==> config.mk <==
export PLATFORM = ihp-sg13g2
export DESIGN_NAME = pc_sequencer
export DESIGN_NICKNAME = d
export VERILOG_FILES = /design/src/rtl/pc_sequencer.sv
export SDC_FILE = /design/constraint.sdc
export NUM_CORES = 1
export LEC_CHECK = 0
export BUFFER_PORTS_ARGS = -buffer_cell sg13g2_buf_4
export CAP_MARGIN = 20
export CORE_ASPECT_RATIO = 0.7
export CORE_UTILIZATION = 51
export CTS_CLUSTER_DIAMETER = 50
export DETAILED_ROUTE_END_ITERATION = 8
export GPL_TIMING_DRIVEN = 0
export PLACE_DENSITY_LB_ADDON = 0.1
export SLEW_MARGIN = 30
export SYNTH_ARGS = -nofsm -noshare
export SYNTH_HDL_FRONTEND = slang
export SYNTH_SLANG_ARGS = --single-unit
export TNS_END_PERCENT = 20
==> constraint.sdc <==
create_clock -name clk -period 2.03 [get_ports clk]
set_input_delay 0.203 -clock clk [delete_from_list [all_inputs] [get_ports clk]]
set_output_delay 0.203 -clock clk [all_outputs]
set_load 0.05 [all_outputs]
==> src/rtl/pc_sequencer.sv <==
// Instruction-side sequencer: fetches words from instruction memory, presents
// op/funct/target to the control decoder and picks the next PC from its reply.
module pc_sequencer #(
  parameter int              XLEN        = 19,
  parameter int              STACK_DEPTH = 8,
  parameter logic [XLEN-1:0] RESET_PC    = '0
) (
  input  logic            clk,
  input  logic            rst,
  output logic            imem_req,
  output logic [XLEN-1:0] imem_addr,
  input  logic [XLEN-1:0] imem_rdata,
  input  logic            imem_valid,
  output logic [4:0]      op,
  output logic [4:0]      funct,
  output logic [XLEN-1:0] target,
  output logic            instr_valid,
  input  logic [1:0]      jump,
  input  logic            push,
  input  logic            pop,
  output logic [XLEN-1:0] pc,
  output logic            stack_overflow,
  output logic            stack_underflow
);

  localparam int SPW = $clog2(STACK_DEPTH) + 1;

  typedef enum logic [1:0] {S_IDLE, S_FETCH, S_EXEC} state_t;

  state_t          state_q, state_d;
  logic [XLEN-1:0] pc_q, pc_d;
  logic [XLEN-1:0] ir_q, ir_d;
  logic [SPW-1:0]  sp_q, sp_d;
  logic            ovf_q, ovf_d;
  logic            unf_q, unf_d;
  logic [XLEN-1:0] stack_q [STACK_DEPTH];

  logic            push_en;
  logic            ret;
  logic [XLEN-1:0] pc_inc;
  logic [SPW-2:0]  wr_idx;
  logic [SPW-2:0]  rd_idx;

  assign ret    = (jump == 2'b11) || pop;
  assign pc_inc = pc_q + 1'b1;
  assign wr_idx = sp_q[SPW-2:0];
  assign rd_idx = sp_q[SPW-2:0] - 1'b1;

  assign imem_addr       = pc_q;
  assign pc              = pc_q;
  assign op              = ir_q[XLEN-1 -: 5];
  assign funct           = ir_q[4:0];
  assign target          = {{(XLEN-14){1'b0}}, ir_q[13:0]};
  assign stack_overflow  = ovf_q;
  assign stack_underflow = unf_q;

  always_comb begin
    state_d     = state_q;
    pc_d        = pc_q;
    ir_d        = ir_q;
    sp_d        = sp_q;
    ovf_d       = ovf_q;
    unf_d       = unf_q;
    push_en     = 1'b0;
    imem_req    = 1'b0;
    instr_valid = 1'b0;
    case (state_q)
      S_IDLE: state_d = S_FETCH;
      S_FETCH: begin
        imem_req = 1'b1;
        if (imem_valid) begin
          ir_d    = imem_rdata;
          state_d = S_EXEC;
        end
      end
      S_EXEC: begin
        instr_valid = 1'b1;
        state_d     = S_FETCH;
        // A return (jump=11 or pop) outranks everything, including a push.
        if (ret) begin
          if (sp_q != '0) begin
            pc_d = stack_q[rd_idx];
            sp_d = sp_q - 1'b1;
          end else begin
            pc_d  = RESET_PC;
            unf_d = 1'b1;
          end
        end else begin
          pc_d = (jump == 2'b01) ? target : pc_inc;
          if (push) begin
            if (sp_q == SPW'(STACK_DEPTH)) begin
              ovf_d = 1'b1;
            end else begin
              push_en = 1'b1;
              sp_d    = sp_q + 1'b1;
            end
          end
        end
      end
      default: state_d = S_IDLE;
    endcase
  end

  always_ff @(posedge clk or posedge rst) begin
    if (rst) begin
      state_q <= S_IDLE;
      pc_q    <= RESET_PC;
      ir_q    <= '0;
      sp_q    <= '0;
      ovf_q   <= 1'b0;
      unf_q   <= 1'b0;
    end else begin
      state_q <= state_d;
      pc_q    <= pc_d;
      ir_q    <= ir_d;
      sp_q    <= sp_d;
      ovf_q   <= ovf_d;
      unf_q   <= unf_d;
    end
  end

  // Stack storage carries no reset: entries above sp are never read.
  always_ff @(posedge clk) begin
    if (push_en) stack_q[wr_idx] <= pc_inc;
  end

endmodule

==> metrics.yaml <==
yosys:
  synth.ff_latch_count: 198
  cells_taking_the_most_area_after_synthesis: "sg13g2_dfrbpq_1, sg13g2_o21ai_1, sg13g2_nand2_1"
  synth_top_cell_by_area: "sg13g2_dfrbpq_1"
  synth-warning-count: 1
  syn-mean-instance-area_um2: 17.92
  seq_area_frac_synth_pct: 54.67
  synth_top_area_share_pct: 54.67
  synth_cells: 990
  main_flop_type_after_synthesis: "sg13g2_dfrbpq_1"
  top_post_synthesis_cells_by_count: "sg13g2_o21ai_1, sg13g2_dfrbpq_1, sg13g2_nand2_1"
  yosysUniqueCellTypes: 35
  post_synth_instance_area_um2: 17740
  yosys.cell_count.top_type: "sg13g2_o21ai_1"
cells_and_area:
  multi_input_area_um2: 6833
  area_grow_syn2layout_pct: 27.86
  seq_area_um2: 9700
  num-fill-cells: 1570
  antennaDiodeCount: 0
  nets: 1408
  finish.instance_area_um2: 22690
  finalCoreUtilization_pct: 67.52
  post_route_cells_drive_above_1_share_pct: 14.29
floorplanning:
  tap-cell-count: 0
  floorplan.rows: 40
  io_pins: 97
  initial_standard_cell_utilization_of_the_core_pct: 52.81
  die_area_um2: 49280
  floorplan.die.height_um: 191.1
  core_area_um2: 33600
  dieWidth_um: 257.9
global_route:
  global_route_wire_length_before_repair_mm: 66.80
  largest_net_degree_at_the_start_of_global_routing: 17
  grtUsageTotal_pct: 12.31
  grt-ovfl-total: 0
  vias_in_the_first_global_route: 8493
  initial_antenna_violation_count: 0
run:
  timing.max_cap.violations: 0
power:
  power.switching_fraction_pct: 28.84
  power_frac_seq_pct: 44.9
  power.combinational.fraction_pct: 30.5
  max-vdd-ir-drop_mv: 13.59
  total_power_w: 0.01455
  leakage_nw: 844.6
  internal-power_w: 0.01035
  power_switching_w: 0.004195
  pwr_density_cell_nw_per_um2: 641.1
  share_clk_of_total_power_pct: 24.6
timing:
  pins_over_their_fanout_limit: 1
  setup-violations-final: 0
  period_share_pct: 96.77
  slew_violations: 0
  sum_of_negative_setup_slack_ns: 0
  timing.final.crit_period_ns: 1.964
  grt_setup_unrepaired: "true"
  worst-slew-pin-transition_ns: 0.5804
  slew_headroom_pct: 76.85
  maxClockFrequency_mhz: 509.1
  fin_worst_skew_ns: 0.007253
  final-hold-violation-count: 0
setup_path:
  criticalPathCategory: "flop to flop"
  required_arrival_time_at_the_worst_endpoint_ns: 2.28
  critPathArrivalTime_ns: 2.21
  ordered_list_of_cells_on_the_worst_path: "nand2b_1, buf_1, buf_1, buf_1, nor3_2, buf_1, buf_1, nand3_1, nand3_1"
  cp_slowest_stage_delay_ns: 0.39
  worst_setup_path_end_kind: "flop"
  most_numerous_cell_on_the_critical_path: "sg13g2_buf_1"
  element_type_at_the_critical_path_start: "flop"
  crit_path_top_delay_cell: "sg13g2_nor3_2"
  reg2reg_slack_ns: 0.07
  worstPathMaxFanout: 8
cts:
  cts_made_buffers: 49
  root_buffer: "sg13g2_buf_8"
  cts_max_level: 5
  count_of_buffers_added_by_post_cts_timing_repair_for_setup: 0
  clock_sinks: 198
  cts_max_path_buffers: 3
  clk_latency_ns: 0.38
  tritoncts_clock_tree: "built"
  cts.reportedPaths.clkPinSlew_ns: 0.03
routing:
  post_drt_via_cell_ratio: 6.193
  first_iter_violations: 556
  firstDrtPassIters: 5
  ant_nets: 0
  vias: 8583
  post-route-drc-count: 0
  route.final.wire_length_mm: 46.45
  wire_per_inst_um: 33.51
hold_path:
  timing.hold.worst.class: "primary input to flop"
place:
  placer_congestion: 0.4431
  dp_hpwl_mm: 35.61
  dpl-instance-area_um2: 20740
  buffer_ports.inserted: 89
status:
  failed_checks: "fanout limit"
  run_status: "finished with violations"
power groups by stage:
| stage | registers [W] | logic [W] | clock network [W] |
|---|---|---|---|
| after CTS | 0.00652 | 0.00434 | 0.00358 |
| after global placement | 0.00656 | 0.00404 | 0 |
| after floorplan | 0.00686 | 0.00241 | 0 |
| final | 0.00652 | 0.00444 | 0.00359 |
| after detailed placement | 0.00657 | 0.00429 | 0 |
| after global routing | 0.00657 | 0.00470 | 0.00375 |
routing by layer:
metal / wire length, um / track usage [%]
Metal2: 20020 / 26.27
Metal3: 23920 / 22.93
Metal4: 2277 / 0.1671
Metal5: 238 / 0.05673
cells by family (layout without fill, tap and decap cells):
kind of cell           after synthesis  after routing  share of synthesized area (%)
XOR/XNOR                            24             24                          1.963
AO/OA/AOI/OAI                      258            258                          13.99
flip-flops                         198            198                          54.67
AND/OR/NAND/NOR                    319            319                          14.99
other                                2            157                        0.08180
multiplexers                        51             51                          7.352
buffers and inverters              138            379                          6.953
metrics by stage:
| stage | worst slack (ns) | std cells | hold slack, ns |
|---|---|---|---|
| 2_1_floorplan | 0.3981 | 1145 | 0.2447 |
| 3_3_place_gp | 0.1681 | 1234 | 0.2613 |
| 3_5_place_dp | -0.3815 | 1313 | 0.2611 |
| 4_1_cts | -0.002848 | 1381 | 0.0007452 |
| 5_1_grt | -0.02898 | 1386 | 0.002005 |
| 6_report | 0.06564 | 1386 | 0.02945 |
cells in the final DEF, fill, tap and decap left out, drive strengths merged, types with 5 or more instances in the layout:
cell,netlist,final
a21o,8,8
a21oi,13,13
a221oi,14,14
a22oi,21,21
and2,13,13
and3,5,5
buf,117,334
dfrbpq,198,198
dlygate4sd3,0,18
inv,21,27
mux2,32,32
mux4,19,19
nand2,180,180
nand2b,31,31
nand3,25,25
nand4,14,14
nor2,16,16
nor2b,14,14
nor4,6,6
o21ai,202,202
tiehi,1,152
tielo,1,5
xnor2,15,15
xor2,9,9
worst paths after layout:
kind	end	from	cells after the start
worst max-delay path	imem_addr[18]	state_q[0]	9
worst max register to register	imem_addr[18]	state_q[0]	9
min in group asynchronous	stack_overflow	rst	3
max in group asynchronous	state_q[1]	rst	7
worst min register to register	state_q[0]	state_q[0]	1
worst min-delay path	ir_q[18]	imem_rdata[18]	2
registers in the layout, indices dropped and copies added (netlist names):
| register | flops |
|---|---|
| stack_overflow | 1 |
| ir_q | 19 |
| sp_q | 4 |
| imem_addr | 19 |
| state_q | 2 |
| stack_underflow | 1 |
| stack_q | 152 |
cell type report:
class / instances / share of cell area, %
sequential: 198 / 42.75
timing repair buffer: 186 / 9.860
clock buffer: 49 / 6.629
tie: 157 / 5.022
multi-input combinational: 652 / 30.12
buffer: 117 / 4.974
clock inverter: 6 / 0.1439
inverter: 21 / 0.5038
timing repair:
item | 4_1_cts | 5_1_grt
hold endpoints to repair | 13 | 5
endpoints found under the setup margin | 73 | 66
hold buffers | 13 | 5
resized for setup | 14 | 20
pin swaps | 0 | 1
worst max-delay path: cells and delay by family, from the launching register on:
kind / cells / cell delay [ns]
buf+inv: 5 / 0.88
flops: 1 / 0.19
simple gates: 4 / 0.77
(Power assumes the default switching activity.)
